The PDK used here is IHP SG13G2 with a modified .lib file: the timing, capacitance and power values were changed, while the .lef, .gds and wire RC files are unchanged. All results below are for the modified .lib, and differ from what the original PDK gives.

File: src/rtl/mem_port_arbiter.sv
// Two-port arbiter and sequencer for the single-port 16-bit data memory.
// Optional MEM_RANGE_CHECK_EN: double accesses at the top address skip the second word and pulse err.
module mem_port_arbiter #(
    parameter int W  = 16,
    parameter int AW = 11
) (
    input  logic            clk,
    input  logic            rst,
    input  logic            p0_req,
    input  logic            p0_we,
    input  logic            p0_dbl,
    input  logic [AW-1:0]   p0_addr,
    input  logic [2*W-1:0]  p0_wdata,
    output logic            p0_ack,
    output logic [2*W-1:0]  p0_rdata,
    output logic            p0_stall,
    input  logic            p1_req,
    input  logic            p1_we,
    input  logic            p1_dbl,
    input  logic [AW-1:0]   p1_addr,
    input  logic [2*W-1:0]  p1_wdata,
    output logic            p1_ack,
    output logic [2*W-1:0]  p1_rdata,
    output logic            memRead,
    output logic            memWrite,
    output logic [AW-1:0]   mem_addr,
    output logic [W-1:0]    mem_wdata,
    input  logic [W-1:0]    mem_rdata,
    output logic            err
);

    typedef enum logic [2:0] {IDLE, ACC0, ACC1, CAPT, DONE} state_t;

    state_t             state;
    logic               last_grant;
    logic               cur_port;
    logic               lat_we;
    logic               lat_dbl;
    logic [AW-1:0]      lat_addr;
    logic [2*W-1:0]     lat_wdata;
    logic [W-1:0]       rdata_lo;

    logic               grant_p1;
    logic               sel_we;
    logic               sel_dbl;
    logic [AW-1:0]      sel_addr;
    logic [2*W-1:0]     sel_wdata;
    logic               skip_hi;
    logic               eff_dbl;
    logic [2*W-1:0]     final_rdata;

    // Under contention, port 1 wins unless it had the previous grant.
    assign grant_p1  = p1_req & (~p0_req | ~last_grant);
    assign sel_we    = grant_p1 ? p1_we    : p0_we;
    assign sel_dbl   = grant_p1 ? p1_dbl   : p0_dbl;
    assign sel_addr  = grant_p1 ? p1_addr  : p0_addr;
    assign sel_wdata = grant_p1 ? p1_wdata : p0_wdata;

`ifdef MEM_RANGE_CHECK_EN
    assign skip_hi = lat_dbl & (&lat_addr);
`else
    assign skip_hi = 1'b0;
`endif

    assign eff_dbl     = lat_dbl & ~skip_hi;
    assign final_rdata = eff_dbl ? {mem_rdata, rdata_lo} : {{W{1'b0}}, mem_rdata};
    assign p0_stall    = p0_req & ~p0_ack;

    // Strobes and acks are registered, so each transition loads the outputs of the state being entered.
    always_ff @(posedge clk or negedge rst) begin
        if (!rst) begin
            state      <= IDLE;
            last_grant <= 1'b0;
            cur_port   <= 1'b0;
            lat_we     <= 1'b0;
            lat_dbl    <= 1'b0;
            lat_addr   <= '0;
            lat_wdata  <= '0;
            rdata_lo   <= '0;
            memRead    <= 1'b0;
            memWrite   <= 1'b0;
            mem_addr   <= '0;
            mem_wdata  <= '0;
            p0_ack     <= 1'b0;
            p1_ack     <= 1'b0;
            p0_rdata   <= '0;
            p1_rdata   <= '0;
            err        <= 1'b0;
        end else begin
            case (state)
                IDLE: begin
                    if (p0_req || p1_req) begin
                        cur_port   <= grant_p1;
                        last_grant <= grant_p1;
                        lat_we     <= sel_we;
                        lat_dbl    <= sel_dbl;
                        lat_addr   <= sel_addr;
                        lat_wdata  <= sel_wdata;
                        mem_addr   <= sel_addr;
                        if (sel_we) begin
                            memWrite  <= 1'b1;
                            mem_wdata <= sel_wdata[W-1:0];
                        end else begin
                            memRead <= 1'b1;
                        end
                        state <= ACC0;
                    end
                end
                ACC0: begin
                    if (eff_dbl) begin
                        mem_addr <= lat_addr + AW'(1);
                        if (lat_we) begin
                            mem_wdata <= lat_wdata[2*W-1:W];
                        end
                        state <= ACC1;
                    end else begin
                        memRead  <= 1'b0;
                        memWrite <= 1'b0;
                        if (lat_we) begin
                            if (cur_port) p1_ack <= 1'b1;
                            else          p0_ack <= 1'b1;
                            err   <= skip_hi;
                            state <= DONE;
                        end else begin
                            state <= CAPT;
                        end
                    end
                end
                ACC1: begin
                    memRead  <= 1'b0;
                    memWrite <= 1'b0;
                    if (lat_we) begin
                        if (cur_port) p1_ack <= 1'b1;
                        else          p0_ack <= 1'b1;
                        err   <= skip_hi;
                        state <= DONE;
                    end else begin
                        rdata_lo <= mem_rdata;
                        state    <= CAPT;
                    end
                end
                CAPT: begin
                    if (cur_port) begin
                        p1_ack   <= 1'b1;
                        p1_rdata <= final_rdata;
                    end else begin
                        p0_ack   <= 1'b1;
                        p0_rdata <= final_rdata;
                    end
                    err   <= skip_hi;
                    state <= DONE;
                end
                DONE: begin
                    p0_ack <= 1'b0;
                    p1_ack <= 1'b0;
                    err    <= 1'b0;
                    state  <= IDLE;
                end
                default: begin
                    memRead  <= 1'b0;
                    memWrite <= 1'b0;
                    state    <= IDLE;
                end
            endcase
        end
    end

endmodule

File: config.mk
export PLATFORM = ihp-sg13g2
export DESIGN_NAME = mem_port_arbiter
export DESIGN_NICKNAME = d
export VERILOG_FILES = /design/src/rtl/mem_port_arbiter.sv
export SDC_FILE = /design/constraint.sdc
export NUM_CORES = 1
export LEC_CHECK = 0
export BUFFER_PORTS_ARGS = -buffer_cell sg13g2_buf_2
export CAP_MARGIN = 20
export CELL_PAD_IN_SITES_DETAIL_PLACEMENT = 0
export CELL_PAD_IN_SITES_GLOBAL_PLACEMENT = 1
export CORE_AREA = 22 22 192 195
export CTS_CLUSTER_DIAMETER = 60
export CTS_CLUSTER_SIZE = 8
export DETAILED_ROUTE_END_ITERATION = 12
export DIE_AREA = 0 0 214 217
export HOLD_SLACK_MARGIN = 0.06
export LIB_FILES = /design/modified/sg13g2_stdcell_typ_1p20V_25C.lib
export PLACE_DENSITY_LB_ADDON = 0.12
export SLEW_MARGIN = 20
export SYNTH_ARGS = -nofsm -noshare
export SYNTH_HDL_FRONTEND = slang
export SYNTH_SLANG_ARGS = --single-unit
export TNS_END_PERCENT = 10
File: constraint.sdc
create_clock -name clk -period 1.2 [get_ports clk]
set_clock_uncertainty 0.05 [all_clocks]
set_input_delay 0.3 -clock clk [delete_from_list [all_inputs] [get_ports clk]]
set_output_delay 0.3 -clock clk [all_outputs]
set_load 0.02 [all_outputs]
File: ihp-sg13g2_excerpts/config.mk
# Some lines of ihp-sg13g2/config.mk
# A value set with ?= is a default, which the design's own settings replace.
export DONT_USE_CELLS += \
sg13g2_lgcp_1 \
sg13g2_sighold \
sg13g2_slgcp_1 \
sg13g2_dfrbp_2
export MIN_ROUTING_LAYER    ?= Metal2
export MAX_ROUTING_LAYER    ?= Metal5
File: ihp-sg13g2_excerpts/tech.lef
# Some lines of ihp-sg13g2/lef/sg13g2_tech.lef
LAYER Metal2
  TYPE ROUTING ;
  DIRECTION VERTICAL ;
  PITCH 0.48 ;
  WIDTH 0.20 ;
END Metal2
LAYER Metal3
  TYPE ROUTING ;
  DIRECTION HORIZONTAL ;
  PITCH 0.42 ;
  WIDTH 0.20 ;
END Metal3
LAYER Metal4
  TYPE ROUTING ;
  DIRECTION VERTICAL ;
  PITCH 0.48 ;
  WIDTH 0.20 ;
END Metal4
LAYER Metal5
  TYPE ROUTING ;
  DIRECTION HORIZONTAL ;
  PITCH 0.42 ;
  WIDTH 0.20 ;
END Metal5
# Some lines of ihp-sg13g2/lef/sg13g2_stdcell.lef
SITE CoreSite
  CLASS CORE ;
  SIZE 0.48 BY 3.78 ;
END CoreSite
File: ihp-sg13g2_excerpts/setRC.tcl
# Some lines of ihp-sg13g2/setRC.tcl
# Resistance in kohm and capacitance in pF, per um of wire. Final timing uses extracted values instead.
set_layer_rc -layer Metal2 -resistance 2.53519E-03 -capacitance 1.69121E-04
set_layer_rc -layer Metal3 -resistance 1.54329E-03 -capacitance 1.82832E-04
set_layer_rc -layer Metal4 -resistance 6.31424E-04 -capacitance 1.66454E-04
set_layer_rc -layer Metal5 -resistance 6.84051E-04 -capacitance 8.57431E-05
set_wire_rc -signal -resistance 2.07259E-03 -capacitance 1.73072E-04
set_wire_rc -clock -resistance 2.48603E-03 -capacitance 1.44812E-04
File: ihp-sg13g2_excerpts/modified/cells.lib
/* modified .lib: these are not the original PDK's values */
/* An excerpt, not the whole library; the values are the modified ones that the flow read. Cells:
   for some kinds of gate, the type with the most total area after synthesis of the first run. It
   also covers part of the worst setup path after synthesis of the first run. Some of that path's
   arcs have their delay table, with only the index points near the path's slews and loads. Of an
   arc's conditions, only those that set its delay on the path are kept. The other tables are
   samples, cut to their first index points. Other cells, attributes and tables are omitted. */
/* /design/modified/sg13g2_stdcell_typ_1p20V_25C.lib (modified) */
library (sg13g2_stdcell_typ_1p20V_25C) {
  delay_model : table_lookup;
  capacitive_load_unit (1,pf);
  leakage_power_unit : "1pW";
  time_unit : "1ns";
  voltage_unit : "1V";
  nom_voltage : 1.2;
  power_lut_template (POWER_7x7ds1) {
    variable_1 : input_transition_time;
    variable_2 : total_output_net_capacitance;
  }
  lu_table_template (TIMING_DELAY_7x7ds1) {
    variable_1 : input_net_transition;
    variable_2 : total_output_net_capacitance;
  }
  power_lut_template (passive_POWER_7x1ds1) {
    variable_1 : input_transition_time;
  }
  cell (sg13g2_a21oi_1) {
    area : 9.072;
    cell_leakage_power : 83.5682;
    pin (Y) {
      direction : "output";
      function : "!((A1*A2)+B1)";
    }
    pin (A1) {
      direction : "input";
      capacitance : 0.00331531;
    }
    pin (A2) {
      direction : "input";
      capacitance : 0.00335444;
    }
    pin (B1) {
      direction : "input";
      capacitance : 0.00316612;
    }
  }
  cell (sg13g2_a22oi_1) {
    area : 10.8486;
    pin (Y) {
      direction : "output";
      function : "!((A1*A2)+(B1*B2))";
      timing () {
        related_pin : "B1";
        timing_sense : negative_unate;
        timing_type : combinational;
        when : "(A1 * !A2)";
        cell_rise (TIMING_DELAY_7x7ds1) {
          index_1 ("0.0186, 0.0966, 0.174");
          index_2 ("0.001, 0.0234");
          values ( \
            "0.0450396, 0.149535", \
            "0.0691989, 0.177929", \
            "0.0856779, 0.205111" \
          );
        }
      }
    }
    pin (A1) {
      direction : "input";
      capacitance : 0.00341397;
    }
    pin (A2) {
      direction : "input";
      capacitance : 0.00340526;
    }
    pin (B1) {
      direction : "input";
      capacitance : 0.00334166;
    }
    pin (B2) {
      direction : "input";
      capacitance : 0.00331693;
    }
  }
  cell (sg13g2_and2_1) {
    area : 9.072;
    cell_leakage_power : 104.584;
    pin (X) {
      direction : "output";
      function : "(A*B)";
      timing () {
        related_pin : "A";
        timing_sense : positive_unate;
        timing_type : combinational;
        cell_rise (TIMING_DELAY_7x7ds1) {
          index_1 ("0.0186, 0.0966, 0.174");
          index_2 ("0.001, 0.0234");
          values ( \
            "0.0444193, 0.0905049", \
            "0.0659864, 0.112724", \
            "0.0801394, 0.127431" \
          );
        }
      }
    }
    pin (A) {
      direction : "input";
      capacitance : 0.00277139;
    }
    pin (B) {
      direction : "input";
      capacitance : 0.00276437;
    }
  }
  cell (sg13g2_buf_1) {
    area : 7.2576;
    cell_leakage_power : 83.8409;
    pin (X) {
      direction : "output";
      function : "A";
    }
    pin (A) {
      direction : "input";
      capacitance : 0.00228602;
    }
  }
  cell (sg13g2_buf_8) {
    area : 23.5872;
    pin (X) {
      direction : "output";
      function : "A";
      timing () {
        related_pin : "A";
        timing_sense : positive_unate;
        timing_type : combinational;
        cell_rise (TIMING_DELAY_7x7ds1) {
          index_1 ("0.0186, 0.0966");
          index_2 ("0.001, 0.1872, 0.312");
          values ( \
            "0.0379919, 0.0875235, 0.117353", \
            "0.0637014, 0.114033, 0.143761" \
          );
        }
      }
    }
    pin (A) {
      direction : "input";
      capacitance : 0.00865144;
    }
  }
  cell (sg13g2_dfrbpq_1) {
    area : 48.9888;
    cell_leakage_power : 408.413;
    pin (Q) {
      direction : "output";
      function : "IQ";
      timing () {
        related_pin : "CLK";
        timing_sense : non_unate;
        timing_type : rising_edge;
        cell_rise (TIMING_DELAY_7x7ds1) {
          index_1 ("0.0186, 0.0966, 0.174");
          index_2 ("0.001, 0.0234, 0.039");
          values ( \
            "0.159438, 0.225987, 0.270169", \
            "0.197761, 0.264896, 0.309197", \
            "0.223943, 0.290955, 0.335244" \
          );
        }
      }
    }
    pin (CLK) {
      direction : "input";
      capacitance : 0.00360058;
      internal_power () {
        rise_power (passive_POWER_7x1ds1) {
          index_1 ("0.0186, 0.0966");
          values ( \
            "0.0148027, 0.0142851" \
          );
        }
      }
    }
    pin (D) {
      direction : "input";
      capacitance : 0.00184551;
    }
    pin (RESET_B) {
      direction : "input";
      capacitance : 0.00661266;
    }
    ff (IQ,IQN) {
      clear : "RESET_B'";
      clocked_on : "CLK";
      next_state : "D";
    }
  }
  cell (sg13g2_inv_1) {
    area : 5.4432;
    cell_leakage_power : 48.5125;
    pin (Y) {
      direction : "output";
      function : "!(A)";
      timing () {
        related_pin : "A";
        timing_sense : negative_unate;
        timing_type : combinational;
        cell_rise (TIMING_DELAY_7x7ds1) {
          index_1 ("0.0186, 0.0966");
          index_2 ("0.001, 0.0234");
          values ( \
            "0.0205647, 0.0848969", \
            "0.0398334, 0.127379" \
          );
        }
      }
    }
    pin (A) {
      direction : "input";
      capacitance : 0.00346961;
    }
  }
  cell (sg13g2_mux2_1) {
    area : 18.144;
    cell_leakage_power : 179.827;
    pin (X) {
      direction : "output";
      function : "(!S*A0)+(S*A1)";
      timing () {
        related_pin : "S";
        timing_sense : negative_unate;
        timing_type : combinational;
        when : "(A0 * !A1)";
        cell_fall (TIMING_DELAY_7x7ds1) {
          index_1 ("0.0186, 0.0966");
          index_2 ("0.001, 0.0234");
          values ( \
            "0.103955, 0.153513", \
            "0.128994, 0.178498" \
          );
        }
      }
      internal_power () {
        related_pin : "S";
        rise_power (POWER_7x7ds1) {
          index_1 ("0.0186, 0.0966");
          index_2 ("0.001, 0.0234, 0.039");
          values ( \
            "0.0100752, 0.0104977, 0.0105282", \
            "0.00997383, 0.0103749, 0.0104397" \
          );
        }
      }
    }
    pin (A0) {
      direction : "input";
      capacitance : 0.00314202;
    }
    pin (A1) {
      direction : "input";
      capacitance : 0.00325961;
    }
    pin (S) {
      direction : "input";
      capacitance : 0.00570685;
    }
  }
  cell (sg13g2_nand2_1) {
    area : 7.2576;
    cell_leakage_power : 75.5584;
    pin (Y) {
      direction : "output";
      function : "!(A*B)";
    }
    pin (A) {
      direction : "input";
      capacitance : 0.00279935;
    }
    pin (B) {
      direction : "input";
      capacitance : 0.00288878;
    }
  }
  cell (sg13g2_nand3_1) {
    area : 9.072;
    pin (Y) {
      direction : "output";
      function : "!(A*B*C)";
      timing () {
        related_pin : "C";
        timing_sense : negative_unate;
        timing_type : combinational;
        cell_rise (TIMING_DELAY_7x7ds1) {
          index_1 ("0.0186, 0.0966");
          index_2 ("0.001, 0.0234");
          values ( \
            "0.0200874, 0.0613722", \
            "0.0395223, 0.0893389" \
          );
        }
      }
    }
    pin (A) {
      direction : "input";
      capacitance : 0.00279338;
    }
    pin (B) {
      direction : "input";
      capacitance : 0.00291921;
    }
    pin (C) {
      direction : "input";
      capacitance : 0.00288979;
    }
  }
  cell (sg13g2_nor2_2) {
    area : 10.8864;
    pin (Y) {
      direction : "output";
      function : "!(A+B)";
      timing () {
        related_pin : "B";
        timing_sense : negative_unate;
        timing_type : combinational;
        cell_fall (TIMING_DELAY_7x7ds1) {
          index_1 ("0.0186, 0.0966");
          index_2 ("0.001, 0.0234");
          values ( \
            "0.0195595, 0.0471343", \
            "0.038247, 0.0861793" \
          );
        }
      }
    }
    pin (A) {
      direction : "input";
      capacitance : 0.00574529;
    }
    pin (B) {
      direction : "input";
      capacitance : 0.00554828;
    }
  }
  cell (sg13g2_nor2b_1) {
    area : 9.072;
    cell_leakage_power : 134.166;
    pin (Y) {
      direction : "output";
      function : "!(A+!B_N)";
    }
    pin (A) {
      direction : "input";
      capacitance : 0.00289425;
    }
    pin (B_N) {
      direction : "input";
      capacitance : 0.00224327;
    }
  }
  cell (sg13g2_o21ai_1) {
    area : 9.072;
    cell_leakage_power : 68.3856;
    pin (Y) {
      direction : "output";
      function : "!((A1+A2)*B1)";
      timing () {
        related_pin : "A1";
        timing_sense : negative_unate;
        timing_type : combinational;
        cell_rise (TIMING_DELAY_7x7ds1) {
          index_1 ("0.0186, 0.0966, 0.174");
          index_2 ("0.001, 0.0234");
          values ( \
            "0.0474575, 0.158775", \
            "0.0676973, 0.181783", \
            "0.0808576, 0.201473" \
          );
        }
      }
      internal_power () {
        related_pin : "B1";
        rise_power (POWER_7x7ds1) {
          index_1 ("0.0186, 0.0966");
          index_2 ("0.001, 0.0234");
          values ( \
            "0.001519, 0.00197964", \
            "0.00138144, 0.00176794" \
          );
        }
      }
    }
    pin (A1) {
      direction : "input";
      capacitance : 0.00380985;
    }
    pin (A2) {
      direction : "input";
      capacitance : 0.00377488;
    }
    pin (B1) {
      direction : "input";
      capacitance : 0.00362688;
    }
  }
  cell (sg13g2_or3_1) {
    area : 12.7008;
    cell_leakage_power : 109.731;
    pin (X) {
      direction : "output";
      function : "(A+B+C)";
      timing () {
        related_pin : "A";
        timing_sense : positive_unate;
        timing_type : combinational;
        cell_fall (TIMING_DELAY_7x7ds1) {
          index_1 ("0.0186, 0.0966");
          index_2 ("0.001, 0.0234, 0.039");
          values ( \
            "0.130306, 0.203751, 0.240866", \
            "0.156774, 0.230371, 0.267836" \
          );
        }
      }
    }
    pin (A) {
      direction : "input";
      capacitance : 0.00272394;
    }
    pin (B) {
      direction : "input";
      capacitance : 0.00265401;
    }
    pin (C) {
      direction : "input";
      capacitance : 0.00252323;
    }
  }
  cell (sg13g2_tielo) {
    area : 7.2576;
    cell_leakage_power : 30.6594;
    pin (L_LO) {
      direction : "output";
      function : "0";
    }
  }
  cell (sg13g2_xor2_1) {
    area : 14.5152;
    cell_leakage_power : 192.21;
    pin (X) {
      direction : "output";
      function : "(A^B)";
      timing () {
        related_pin : "A";
        timing_sense : non_unate;
        timing_type : combinational;
        cell_rise (TIMING_DELAY_7x7ds1) {
          index_1 ("0.0186, 0.0966");
          index_2 ("0.001, 0.0234, 0.039");
          values ( \
            "0.0364102, 0.118214, 0.17424", \
            "0.0541506, 0.138736, 0.194945" \
          );
        }
      }
    }
    pin (A) {
      direction : "input";
      capacitance : 0.00821574;
    }
    pin (B) {
      direction : "input";
      capacitance : 0.00734392;
    }
  }
}
Results with the modified .lib:
* Yosys cells after proc, flatten, opt, wreduce, memory -nomap -nowiden
Index checks and enable logic that the tools add are counted.
Operators by class: mux-type cells 35, bitwise gates (word level) 8, reduce and logical (&&, ||, !) cells 16, equal/unequal tests 10, add/sub/neg operators 1
Operator list (number):
- 2-to-1 mux 16 bit | 4
- 2-to-1 mux 32 bit | 2
- 2-to-1 mux 11 bit | 3
- one-hot mux 16 bit (2 select lines) | 1
- one-hot mux 11 bit (2 select lines) | 1
- 2-to-1 mux 1 bit | 15
- inequality test 2 bit, second input constant | 6
- one-hot mux 3 bit (4 select lines) | 1
- AND reduction 2 bit | 6
- adder 11 x 1 -> 11 bit, second input constant | 1
- 2-to-1 mux 3 bit | 3
- one-hot mux 1 bit (3 select lines) | 3
- one-hot mux 1 bit (4 select lines) | 2
- AND reduction 4 bit | 2
- == test 3 x 2 -> 1 bit, second input constant | 2
- NOT 1 bit | 5
- AND reduction 5 bit | 1
- nonzero test 4 bit | 1
- == test 3 x 1 -> 1 bit, second input constant | 1
- == test 3 bit, second input constant | 1
- logical NOT 3 bit | 1
- AND reduction 3 bit | 1
- nonzero test 3 bit | 1
- AND 1 bit | 2
- other kinds (4) | 4
Word-level totals: output and inout port bits 97, register bits after elaboration 161

* Longest topological paths before layout
Gate-level depths: netlist of the first run.
word-level depth 7, gate-level depth with buffers 9, depth with buffers taken out 5

* Worst setup path before layout of the first run
No wires, ideal clock.
path type input to register, start point input port p0_req, end point register mem_wdata[0], arrival time 876 ps, data required time 1028 ps, slack 153 ps, buffers on the path 3, stages 8, library setup time 122 ps, path through or3_1 nand3_1 buf_4 nor2_2 a22oi_1 buf_4 buf_8 mux2_1
On the way: longest elaborated chain between the ends 7, elaborated cells between the ends (all ways) 12, those cells by class 2 x eq/ne; 5 x mux; 3 x bitwise; 2 x reduce/logical
RTL lines:
- start: declaration | line 9 | input logic p0_req,
- NOT 1 bit | line 53 | assign grant_p1 = p1_req & (~p0_req | ~last_grant);
- OR 1 bit | line 53
- AND 1 bit | line 53
- 2-to-1 mux 32 bit | line 57 | assign sel_wdata = grant_p1 ? p1_wdata : p0_wdata;
- 2-to-1 mux 16 bit | line 100 | if (sel_we) begin
- 2-to-1 mux 16 bit | line 92 | if (p0_req || p1_req) begin
- one-hot mux 16 bit (2 select lines) | line 90 | case (state)
- end signal: assignment | line 102 | mem_wdata <= sel_wdata[W-1:0];
- end signal: assignment | line 113 | mem_wdata <= lat_wdata[2*W-1:W];
- end: declaration | line 27 | output logic [W-1:0] mem_wdata,
Several ways; a longest one is shown, not always the timed one. The select of a mux whose other input is x is not followed. A chain may end at the register's enable or synchronous reset.

* Worst setup path after layout of the first run
start point register state[0], end point register p0_rdata[29]
On the way: longest elaborated chain between the ends 2
RTL lines:
- start: declaration | line 34 | state_t state;
- start signal: assignment | line 72 | state <= IDLE;
- start signal: assignment | line 106 | state <= ACC0;
- start signal: assignment | line 115 | state <= ACC1;
- == test 3 x 2 -> 1 bit | line 90
- AND reduction 2 bit (no line)
- end signal: assignment | line 148 | p0_rdata <= final_rdata;
- end: declaration | line 15 | output logic [2*W-1:0] p0_rdata,
Every way passes these cells.

* Use of the excerpt's cells after synthesis of the first run
Cells by type:
- dfrbpq_1 | number 144, total area 7054.4 um2
- mux2_1 | number 128, total area 2322.4 um2
- o21ai_1 | number 83, total area 753.0 um2
- nand2_1 | number 95, total area 689.5 um2
- a21oi_1 | number 26, total area 235.9 um2
- nor2b_1 | number 21, total area 190.5 um2
- buf_1 | number 25, total area 181.4 um2
- buf_8 | number 7, total area 165.1 um2
- nand3_1 | number 8, total area 72.6 um2
- xor2_1 | number 4, total area 58.1 um2
- a22oi_1 | number 4, total area 43.4 um2
- and2_1 | number 4, total area 36.3 um2
- inv_1 | number 5, total area 27.2 um2
- nor2_2 | number 2, total area 21.8 um2
- or3_1 | number 1, total area 12.7 um2
- tielo | number 1, total area 7.3 um2
- types not in the excerpt (10) | number 35, total area 366.5 um2
- all cells | number 593, total area 12238.0 um2

* Slew, load and delay along the worst setup path after synthesis of the first run
No wires, ideal clock.
Start of the path: path type input to register, arrival at the input port 0.3000 ns
Arcs:
- or3_1 | arc A to X, edges fall to fall, slew at the input 0.0000 ns, load 0.0028 pF, cell delay 0.1298 ns
- nand3_1 | arc C to Y, edges fall to rise, slew at the input 0.0329 ns, load 0.0039 pF, cell delay 0.0292 ns
- buf_4 | arc A to X, edges rise to rise, slew at the input 0.0245 ns, load 0.0355 pF, cell delay 0.0695 ns
- nor2_2 | arc B to Y, edges rise to fall, slew at the input 0.0354 ns, load 0.0063 pF, cell delay 0.0311 ns
- a22oi_1 | arc B1 to Y, edges fall to rise, slew at the input 0.0231 ns, load 0.0039 pF, cell delay 0.0600 ns
- buf_4 | arc A to X, edges rise to rise, slew at the input 0.0580 ns, load 0.0434 pF, cell delay 0.0862 ns
- buf_8 | arc A to X, edges rise to rise, slew at the input 0.0411 ns, load 0.0576 pF, cell delay 0.0605 ns
- mux2_1 | arc S to X, edges rise to fall, slew at the input 0.0290 ns, load 0.0019 pF, cell delay 0.1092 ns
At the end point: arrival time 0.8755 ns, data required time 1.0280 ns, slack 0.1525 ns

Results with the modified .lib:
==> summary.md, run 1 <==
* main area contributors after synthesis: dfrbpq_1 (58%), mux2_1 (19%), o21ai_1 (6.2%), nand2_1 (5.6%), a21oi_1 (1.9%)
* data arrival time at the worst-slack endpoint: 1.13 ns
* main combinational cell family by area after synthesis: multiplexers
* leakage power summed over all cells: 546 nW
* Die H: 217 um
* delay-heaviest family, CP: simple AND/OR/NAND/NOR gates
* diodes inserted: 0
* leading cell types in the layout, fill and taps excluded: buf_2 (232), dfrbpq_1 (144), mux2_1 (128)
* detailed-route vias per instance: 5.71
* Worst Path Max Fanout: 7
* total length of routed Metal3 wires: 13500 um
* detailed-routing wirelength on Metal2: 14100 um
* share of total power in combinational logic: 0.248
* ANT nets after route: 0
* maximum clock rate: 937 MHz
* hold buffer count at cts: 0
* area share of the largest cell type after synthesis: 0.576
* final critical-path share of the clock period: 0.889
* count of standard-cell rows: 45
* Starting Density: 0.423
* setup TNS after final layout: 0 ns
* gate count of the mapped netlist: 593
* number of distinct standard cells referenced by the synthesized netlist: 26
* violated checks: fanout limit
* critical path data required time: 1.26 ns
* Cell Area, Synth: 0.0122 mm2
* Clk network pwr share: 0.207
* cell taking the most area after synthesis: dfrbpq_1
* CTS Buffer Depth: 3
* final core utilization: 0.562
* post-CTS repair timing setup buffer count: 0
* launching element type of the critical path: register
* unrepaired setup endpoints after global routing: no
* iteration-0 DRC count of the detailed router: 196
* mean instance size in the synthesized netlist: 20.6 um2
* total buffers and inverters traversed by the critical path: 2
* detailed-route via count: 5204
* clock insertion delay at the later pin of the skew report: 0.24 ns
* growth of design area from synthesis to finish: 32.8%
* half-perimeter wire length after placement: 21800 um
* core area: 0.0289 mm2
* switching fraction of total power: 0.246
* Post-Syn Nets: 703
* status: finished with violations
* global-route wire length before repair: 41700 um
* largest incremental delay on the critical path: 0.26 ns
* synthesis-stage register bit count: 144
* clock tree root driver cell: buf_8
* slew at the pin closest to its max-slew limit: 0.240 ns
* area fraction in compound gates after synthesis: 0.0843
* maximum number of pins on one net before global-route repair: 17
* Max VDD drop: 0.0118 V
* gr usage total: 0.0789
* Seq pwr share: 0.545
* DR pass1 iterations: 4
* initial antenna violation count: 0
* cells traversed along the worst timing path: nor2b_1 > nand3_1 > buf_2 > buf_1 > o21ai_1
* net switching power figure: 6.36 mW
* CP Capture Type: register
* die span in x: 214 um
* share of synthesized area occupied by flip-flops and latches: 0.576
* worst hold path class: input port to register
* via count of the first global-routing pass: 5881
* mux contribution to synthesized area: 0.190
* final routed wirelength across all metal layers: 27600 um
* tapcell count: 0
* # resized after CTS: 0
* clock sink total: 144
* most frequent standard cell in the layout excluding fill and tap cells: buf_2
* Port Buffers: 205
* pins over their fanout limit: 1
* Internal Power: 19.5 mW
* Final Hold Violating Endpoints: 0
* parity-gate share of the synthesized area counting xor and xnor cells: 0.00830
* TritonCTS clock tree: done
* share of synthesized cell area in and, or, nand and nor gates: 0.0977
* Die ar.: 0.0464 mm2
* top layer used by detailed routing: Metal4
* library cell contributing the largest single delay on the critical path: dfrbpq_1
* fraction of layout cells with a size suffix above 1: 0.351
* Ys Warns: 1
* number of nets in the layout: 1008
* gp weighted congestion: 0.603
* max-slew violation count: 0
* depth of the CTS H-tree: 5
* power density relative to cell area: 1590 mW/mm2
* CTS Buf Count: 49
* Remaining Overflow, GRT: 0
* clock period minus worst slack: 1.07 ns
* wire per inst: 30.3 um
* critical setup path kind: register to register
* setup-violating endpoint count in the final report: 0
* Routed Metal4 length: 63 um
* I/O Pins: 207
* worst relative slew slack: 0.904
* max-cap check violation count: 0
* number of design rule violations left after detail routing: 0
* clock slew seen by the registers of the worst setup and hold paths: 0.02 ns
==> metrics by stage <==
step / hold WS, ns / instance area, um2 / instances / setup WS [ns] / total power, mW
final: 0.167 / 16200 / 912 / 0.133 / 25.9
after global routing: 0.147 / 16200 / 912 / 0.0123 / 27.0
after CTS: 0.140 / 16200 / 912 / 0.114 / 26.1
after detailed placement: 0.204 / 14500 / 847 / 0.0832 / 20.7
after global placement: 0.200 / 14500 / 847 / 0.0946 / 20.5
after floorplan: 0.229 / 12200 / 593 / 0.153 / 18.4
==> synthesized netlist by cell type <==
master / number
and2_1: 4
nor2_1: 10
nand4_1: 1
and3_1: 1
nand2b_1: 4
nor2b_1: 21
dfrbpq_1: 144
buf_8: 7
and4_1: 1
buf_1: 25
a21oi_1: 26
nand3_1: 8
xor2_1: 4
tielo: 1
mux2_1: 128
xnor2_1: 3
buf_2: 7
nor3_1: 1
nor3_2: 1
inv_1: 5
or3_1: 1
a22oi_1: 4
nand2_1: 95
o21ai_1: 83
buf_4: 6
nor2_2: 2
==> tightest hold or removal path, stage by stage <==
cell and delay [ns]:
buf_2 0.05, nand2_1 0.03, o21ai_1 0.04
==> per-layer routing <==
| layer | vias to the layer above | GRT usage |
|---|---|---|
| Metal1 | 2781 | - |
| Metal2 | 2401 | 0.181 |
| Metal3 | 22 | 0.138 |
| Metal4 | 0 | 0 |
| Metal5 | - | 0 |
==> state kept, by name, summed over array words and instances, names as in the netlist <==
| name | flops |
|---|---|
| cur_port | 1 |
| p1_ack | 1 |
| memWrite | 1 |
| memRead | 1 |
| p0_rdata | 32 |
| state | 3 |
| p0_ack | 1 |
| lat_we | 1 |
| lat_wdata | 16 |
| lat_dbl | 1 |
| lat_addr | 11 |
| rdata_lo | 16 |
| mem_wdata | 16 |
| mem_addr | 11 |
| p1_rdata | 32 |
==> layout make-up <==
cell class,count,area (um2)
clock buffers,65,1740
fillers,1546,12700
inverters,5,27.2
multi-input cells,398,4650
flip-flops and latches,144,7050
tie cells,1,7.26
repair buffers,299,2770
==> cell families after synthesis <==
group	count (synthesis)
AO/OA/AOI/OAI	113
XOR/XNOR	7
buffers and inverters	50
flip-flops	144
multiplexers	128
other	1
AND/OR/NAND/NOR	150
==> power by group through the flow <==
| stage | clock network (mW) | registers [mW] | logic, mW |
|---|---|---|---|
| final | 5.35 | 14.1 | 6.40 |
| after global routing | 5.65 | 14.3 | 7.00 |
| after CTS | 5.43 | 14.2 | 6.50 |
| after detailed placement | 0 | 14.2 | 6.49 |
| after global placement | 0 | 14.1 | 6.38 |
| after floorplan | 0 | 14.7 | 3.72 |
==> final timing paths <==
path	from	endpoint	slack (ns)	depth (start not counted)
max in group asynchronous	rst	p0_rdata[4]	0.54	4
setup / recovery	state[0]	p0_rdata[29]	0.13	5
hold reg to reg	p1_rdata[20]	p1_rdata[20]	0.21	2
min in group asynchronous	rst	lat_wdata[27]	0.26	1
hold / removal	mem_rdata[10]	p1_rdata[26]	0.17	3
setup reg to reg	state[0]	p0_rdata[29]	0.13	5
Power figures use the tool's default switching activity.
==> run 2, diff against run 1 <==
--- a/config.mk
+++ b/config.mk
@@ -14,6 +14,7 @@
 export CTS_CLUSTER_SIZE = 8
 export DETAILED_ROUTE_END_ITERATION = 12
 export DIE_AREA = 0 0 214 217
+export GPL_TIMING_DRIVEN = 0
 export HOLD_SLACK_MARGIN = 0.06
 export LIB_FILES = /design/modified/sg13g2_stdcell_typ_1p20V_25C.lib
 export PLACE_DENSITY_LB_ADDON = 0.12
Results with the modified .lib:
==> summary.md, run 2 (synthesized netlist as in run 1, its figures left out) <==
* status: finished with violations, unchanged
* violated checks: fanout limit, unchanged
* final core utilization: 0.569, was 0.562
* data arrival time at the worst-slack endpoint: 1.21 ns, was 1.13 ns
* critical path data required time: 1.27 ns, was 1.26 ns
* clock tree root driver cell: buf_8, unchanged
* leakage power summed over all cells: 541 nW, was 546 nW
* wire per inst: 34.3 um, was 30.3 um
* DR pass1 iterations: 4, unchanged
* worst hold margin: 0.162 ns, was 0.167 ns
* Internal Power: 19.8 mW, was 19.5 mW
* most frequent standard cell in the layout excluding fill and tap cells: buf_2, unchanged
* final design area excluding fillers: 0.0165 mm2, was 0.0162 mm2
* post-detailed-placement cell area: 0.0146 mm2, was 0.0145 mm2
* max-cap check violation count: 0, unchanged
* top flop regs: p0_rdata x32, p1_rdata x32, unchanged
* switching fraction of total power: 0.252, was 0.246
* tapcell count: 0, unchanged
* die span in x: 214 um, unchanged
* number of nets in the layout: 1026, was 1008
* depth of the worst register-to-register path: 11, was 5
* diodes inserted: 0, unchanged
* gr usage total: 0.0912, was 0.0789
* initial antenna violation count: 0, unchanged
* worst setup timing slack at the placement stage: -0.590 ns, was 0.0832 ns
* global-route wire length before repair: 46800 um, was 41700 um
* Die H: 217 um, unchanged
* I/O Pins: 207, unchanged
* share of total power in combinational logic: 0.266, was 0.248
* CTS Buf Count: 49, unchanged
* via count of the first global-routing pass: 6171, was 5881
* Clk network pwr share: 0.203, was 0.207
* growth of design area from synthesis to finish: 34.5%, was 32.8%
* fraction of layout cells with a size suffix above 1: 0.346, was 0.351
* Non-Filler Instances: 930, was 912
* Max VDD drop: 0.0263 V, was 0.0118 V
* core area: 0.0289 mm2, unchanged
* worst hold path class: input port to register, unchanged
* setup TNS after final layout: 0 ns, unchanged
* launching element type of the critical path: register, unchanged
* maximum clock rate: 876 MHz, was 937 MHz
* final critical-path share of the clock period: 0.951, was 0.889
* iteration-0 DRC count of the detailed router: 188, was 196
* Final Hold Violating Endpoints: 0, unchanged
* Remaining Overflow, GRT: 0, unchanged
* clock period minus worst slack: 1.14 ns, was 1.07 ns
* CP Capture Type: register, unchanged
* max-slew violation count: 0, unchanged
* unrepaired setup endpoints after global routing: no, unchanged
* worst relative slew slack: 0.917, was 0.904
* number of cells after detailed placement: 861, was 847
* detailed-route via count: 5506, was 5204
* TritonCTS clock tree: done, unchanged
* leading cell types in the layout, fill and taps excluded: buf_2 (233), dfrbpq_1 (143), mux2_1 (128), was buf_2 (232), dfrbpq_1 (144), mux2_1 (128)
* slew at the pin closest to its max-slew limit: 0.209 ns, was 0.240 ns
* clock sink total: 144, unchanged
* count of standard-cell rows: 45, unchanged
* gp weighted congestion: 0.586, was 0.603
* clock insertion delay at the later pin of the skew report: 0.24 ns, about the same
* Port Buffers: 205, unchanged
* net switching power figure: 6.67 mW, was 6.36 mW
* maximum number of pins on one net before global-route repair: 17, unchanged
* Worst Min Path Start: p1_req, was mem_rdata[10]
* Worst Path Max Fanout: 8, was 7
* pins over their fanout limit: 1, unchanged
* Tot Pwr: 26.4 mW, was 25.9 mW
* number of design rule violations left after detail routing: 0, unchanged
* Die ar.: 0.0464 mm2, unchanged
* setup ws final: 0.0582 ns, was 0.133 ns
* clock slew seen by the registers of the worst setup and hold paths: 0.02 ns, about the same
* critical setup path kind: register to register, unchanged
* slack of the worst reg-to-reg path: 0.06 ns, was 0.13 ns
* detailed-route vias per instance: 5.92, was 5.71
* ANT nets after route: 0, unchanged
* end of the worst register-to-register path: mem_addr[9], was p0_rdata[29]
* setup-violating endpoint count in the final report: 0, unchanged
* Starting Density: 0.423, unchanged
* depth of the CTS H-tree: 5, unchanged
* Worst R2R Start: cur_port, was state[0]
* power density relative to cell area: 1610 mW/mm2, was 1590 mW/mm2
* worst setup path endpoint: mem_addr[9], was p0_rdata[29]
* Seq pwr share: 0.530, was 0.545
* CTS Buffer Depth: 3, unchanged
* final routed wirelength across all metal layers: 31900 um, was 27600 um
* startpoint of the worst setup timing path: cur_port, was state[0]
* half-perimeter wire length after placement: 25400 um, was 21800 um
## run 2: cell types whose count changed in the layout (fill, tap and decap cells not counted)
cell,previous run,this run
buf_4,32,24
buf_1,47,64
dfrbpq_1,144,143
buf_2,232,233
buf_8,37,45
dfrbpq_2,0,1
## run 2: power by group through the flow
stage | registers [mW] | logic [mW] | clock network (mW)
floorplan | 14.7 | 3.72 | 0
global placement | 14.0 | 6.62 | 0
detailed placement | 14.0 | 6.97 | 0
CTS | 14.0 | 7.08 | 5.41
global route | 14.2 | 7.67 | 5.65
finish | 14.0 | 7.04 | 5.38
## run 2: routing by layer
layer / vias up / wire, um / GRT usage
Metal5: - / 0 / 0
Metal4: 0 / 422 / 0.00217
Metal3: 48 / 14900 / 0.153
Metal2: 2627 / 16600 / 0.215
Metal1: 2831 / - / -
## run 2: layout make-up
type                       count  area, um2
fill                        1559      12400
sequential                   144       7060
multi-input combinational    398       4650
timing repair buffer         272       2480
clock buffer                  65       1740
buffer                        45        497
inverter                       5       27.2
tie                            1       7.26
## run 2: how the worst min path moves through the flow
stage                          endpoint  slack, ns  cells past startpoint
after global routing       p0_rdata[17]       0.15                      3
after CTS                  p0_rdata[17]       0.14                      3
after global placement     p0_rdata[20]       0.20                      2
after floorplan           lat_wdata[16]       0.23                      1
after detailed placement   p0_rdata[20]       0.20                      2
final                          cur_port       0.16                      3
## run 2: worst max-delay path, stage by stage, from the launching register on
cell and delay [ns]:
dfrbpq_2 0.21, and2_1 0.07, nand2b_1 0.05, buf_4 0.07, buf_8 0.06, buf_4 0.07, buf_8 0.06, buf_4 0.07
buf_8 0.06, mux2_1 0.14, a22oi_1 0.07, o21ai_1 0.04
## run 2: what timing repair did
item | CTS | global route
hold buffers | 0 | 0
gates resized for setup | 25 | 15
endpoints found under the setup margin | 101 | 87
setup buffers | 2 | 2
pin swaps | 1 | 1
==> run 3, diff against run 2 <==
--- a/config.mk
+++ b/config.mk
@@ -9,11 +9,11 @@
 export CAP_MARGIN = 20
 export CELL_PAD_IN_SITES_DETAIL_PLACEMENT = 0
 export CELL_PAD_IN_SITES_GLOBAL_PLACEMENT = 1
-export CORE_AREA = 22 22 192 195
+export CORE_AREA = 22 22 143 265
 export CTS_CLUSTER_DIAMETER = 60
 export CTS_CLUSTER_SIZE = 8
 export DETAILED_ROUTE_END_ITERATION = 12
-export DIE_AREA = 0 0 214 217
+export DIE_AREA = 0 0 165 287
 export GPL_TIMING_DRIVEN = 0
 export HOLD_SLACK_MARGIN = 0.06
 export LIB_FILES = /design/modified/sg13g2_stdcell_typ_1p20V_25C.lib
Results with the modified .lib:
==> summary.md, run 3 (synthesized netlist as in run 1, its figures left out) <==
* Internal Power: 19.8 mW, about the same
* global-route wire length before repair: 44400 um, was 46800 um
* diodes inserted: 0, unchanged
* gp weighted congestion: 0.563, was 0.586
* tapcell count: 0, unchanged
* Seq pwr share: 0.531, was 0.530
* number of cells after detailed placement: 861, unchanged
* clock sink total: 144, unchanged
* Starting Density: 0.420, was 0.423
* pins over their fanout limit: 1, unchanged
* top flop regs: p0_rdata x32, p1_rdata x32, unchanged
* count of standard-cell rows: 64, was 45
* fraction of layout cells with a size suffix above 1: 0.342, was 0.346
* clock insertion delay at the later pin of the skew report: 0.24 ns, about the same
* power density relative to cell area: 1600 mW/mm2, was 1610 mW/mm2
* final design area excluding fillers: 0.0165 mm2, about the same
* I/O Pins: 207, unchanged
* Port Buffers: 205, unchanged
* slew at the pin closest to its max-slew limit: 0.202 ns, was 0.209 ns
* number of nets in the layout: 1026, unchanged
* clock tree root driver cell: buf_8, unchanged
* final routed wirelength across all metal layers: 30500 um, was 31900 um
* ANT nets after route: 0, unchanged
* clock period minus worst slack: 1.14 ns, about the same
* gr usage total: 0.0874, was 0.0912
* growth of design area from synthesis to finish: 34.5%, about the same
* violated checks: fanout limit, unchanged
* max-slew violation count: 0, unchanged
* wire per inst: 32.8 um, was 34.3 um
* switching fraction of total power: 0.250, was 0.252
* critical setup path kind: register to register, unchanged
* hold buffer count at cts: 0, unchanged
* via count of the first global-routing pass: 6043, was 6171
* Die ar.: 0.0474 mm2, was 0.0464 mm2
* iteration-0 DRC count of the detailed router: 143, was 188
* detailed-route vias per instance: 5.77, was 5.92
* Non-Filler Instances: 930, unchanged
* setup-violating endpoint count in the final report: 0, unchanged
* core area: 0.0291 mm2, was 0.0289 mm2
* net switching power figure: 6.58 mW, was 6.67 mW
* CP Capture Type: register, unchanged
* most frequent standard cell in the layout excluding fill and tap cells: buf_2, unchanged
* Remaining Overflow, GRT: 0, unchanged
* leading cell types in the layout, fill and taps excluded: buf_2 (225), dfrbpq_1 (143), mux2_1 (128), was buf_2 (233), dfrbpq_1 (143), mux2_1 (128)
* maximum number of pins on one net before global-route repair: 17, unchanged
* CTS Buf Count: 49, unchanged
* Die H: 287 um, was 217 um
* launching element type of the critical path: register, unchanged
* CTS Buffer Depth: 3, unchanged
* max-cap check violation count: 0, unchanged
* Max VDD drop: 0.0193 V, was 0.0263 V
* leakage power summed over all cells: 549 nW, was 541 nW
* worst relative slew slack: 0.920, was 0.917
* final critical-path share of the clock period: 0.954, was 0.951
* Worst Path Max Fanout: 8, unchanged
* maximum clock rate: 874 MHz, was 876 MHz
* die span in x: 165 um, was 214 um
* data arrival time at the worst-slack endpoint: 1.21 ns, about the same
* status: finished with violations, unchanged
* clock slew seen by the registers of the worst setup and hold paths: 0.02 ns, about the same
* TritonCTS clock tree: done, unchanged
* DR pass1 iterations: 4, unchanged
* unrepaired setup endpoints after global routing: yes, was no
* detailed-route via count: 5365, was 5506
* share of total power in combinational logic: 0.265, was 0.266
* worst hold path class: input port to register, unchanged
* Clk network pwr share: 0.205, was 0.203
* half-perimeter wire length after placement: 24000 um, was 25400 um
* number of design rule violations left after detail routing: 0, unchanged
* critical path data required time: 1.27 ns, about the same
* initial antenna violation count: 0, unchanged
* depth of the CTS H-tree: 5, unchanged
* Final Hold Violating Endpoints: 0, unchanged
* post-detailed-placement cell area: 0.0146 mm2, unchanged
-- run 3: cell type report --
class | count | area, um2
repair buffers | 272 | 2460
plain buffers | 45 | 515
fillers | 1583 | 12700
flip-flops and latches | 144 | 7060
inverters | 5 | 27.2
multi-input cells | 398 | 4660
tie cells | 1 | 7.26
clock buffers | 65 | 1740
-- run 3: what timing repair did --
action,CTS,global route
resized for setup,22,16
setup endpoints to repair,74,79
pin swaps,0,3
setup buffers,0,4
-- run 3: metal layers --
| metal | track usage | up-vias | part of all wire | routed length, um |
|---|---|---|---|---|
| Metal1 | - | 2827 | - | - |
| Metal2 | 0.194 | 2497 | 0.46 | 14100 |
| Metal3 | 0.158 | 41 | 0.53 | 16100 |
| Metal4 | 0 | 0 | 0.0090 | 275 |
| Metal5 | 0 | - | 0 | 0 |
-- run 3: path summary, 6_finish.rpt --
| path | from | end | slack, ns | cells past startpoint |
|---|---|---|---|---|
| max in group asynchronous | rst | lat_wdata[16] | 0.22 | 5 |
| max reg2reg | state[1] | mem_wdata[2] | 0.06 | 12 |
| min in group asynchronous | rst | p1_rdata[30] | 0.41 | 3 |
| min reg2reg | p0_rdata[11] | p0_rdata[11] | 0.20 | 2 |
| max | state[1] | mem_wdata[2] | 0.06 | 12 |
| min | mem_rdata[9] | p1_rdata[25] | 0.16 | 3 |
-- run 3: critical path: stages (launching register included) --
cell      delay (ns)
dfrbpq_1        0.18
buf_8           0.05
buf_2           0.07
nor2_2          0.06
nand3_1         0.05
buf_4           0.06
buf_4           0.07
nor2_2          0.07
a22oi_1         0.08
buf_8           0.07
buf_8           0.05
buf_8           0.06
mux2_1          0.10
-- run 3: power by group through the flow --
stage                     Sequential [mW]  Clock (mW)  Combinational [mW]
after global placement               14.0           0                6.63
after CTS                            14.0        5.41                7.01
after floorplan                      14.7           0                3.72
after detailed placement             14.0           0                6.88
final                                14.0        5.39                6.97
after global routing                 14.2        5.66                7.64
-- run 3: per-stage QoR --
| step | setup WS, ns | power (mW) | utilization | hold WS [ns] | setup TNS, ns |
|---|---|---|---|---|---|
| 6_report | 0.0554 | 26.3 | 0.565 | 0.159 | 0 |
| 5_1_grt | -0.0157 | 27.5 | 0.565 | 0.136 | -0.0157 |
| 4_1_cts | -0.00154 | 26.4 | 0.562 | 0.126 | -0.00154 |
| 3_5_place_dp | -0.572 | 20.9 | 0.499 | 0.204 | -18.19 |
| 3_3_place_gp | -1.01 | 20.6 | 0.484 | 0.200 | -131.93 |
| 2_1_floorplan | 0.153 | 18.4 | - | 0.229 | 0 |
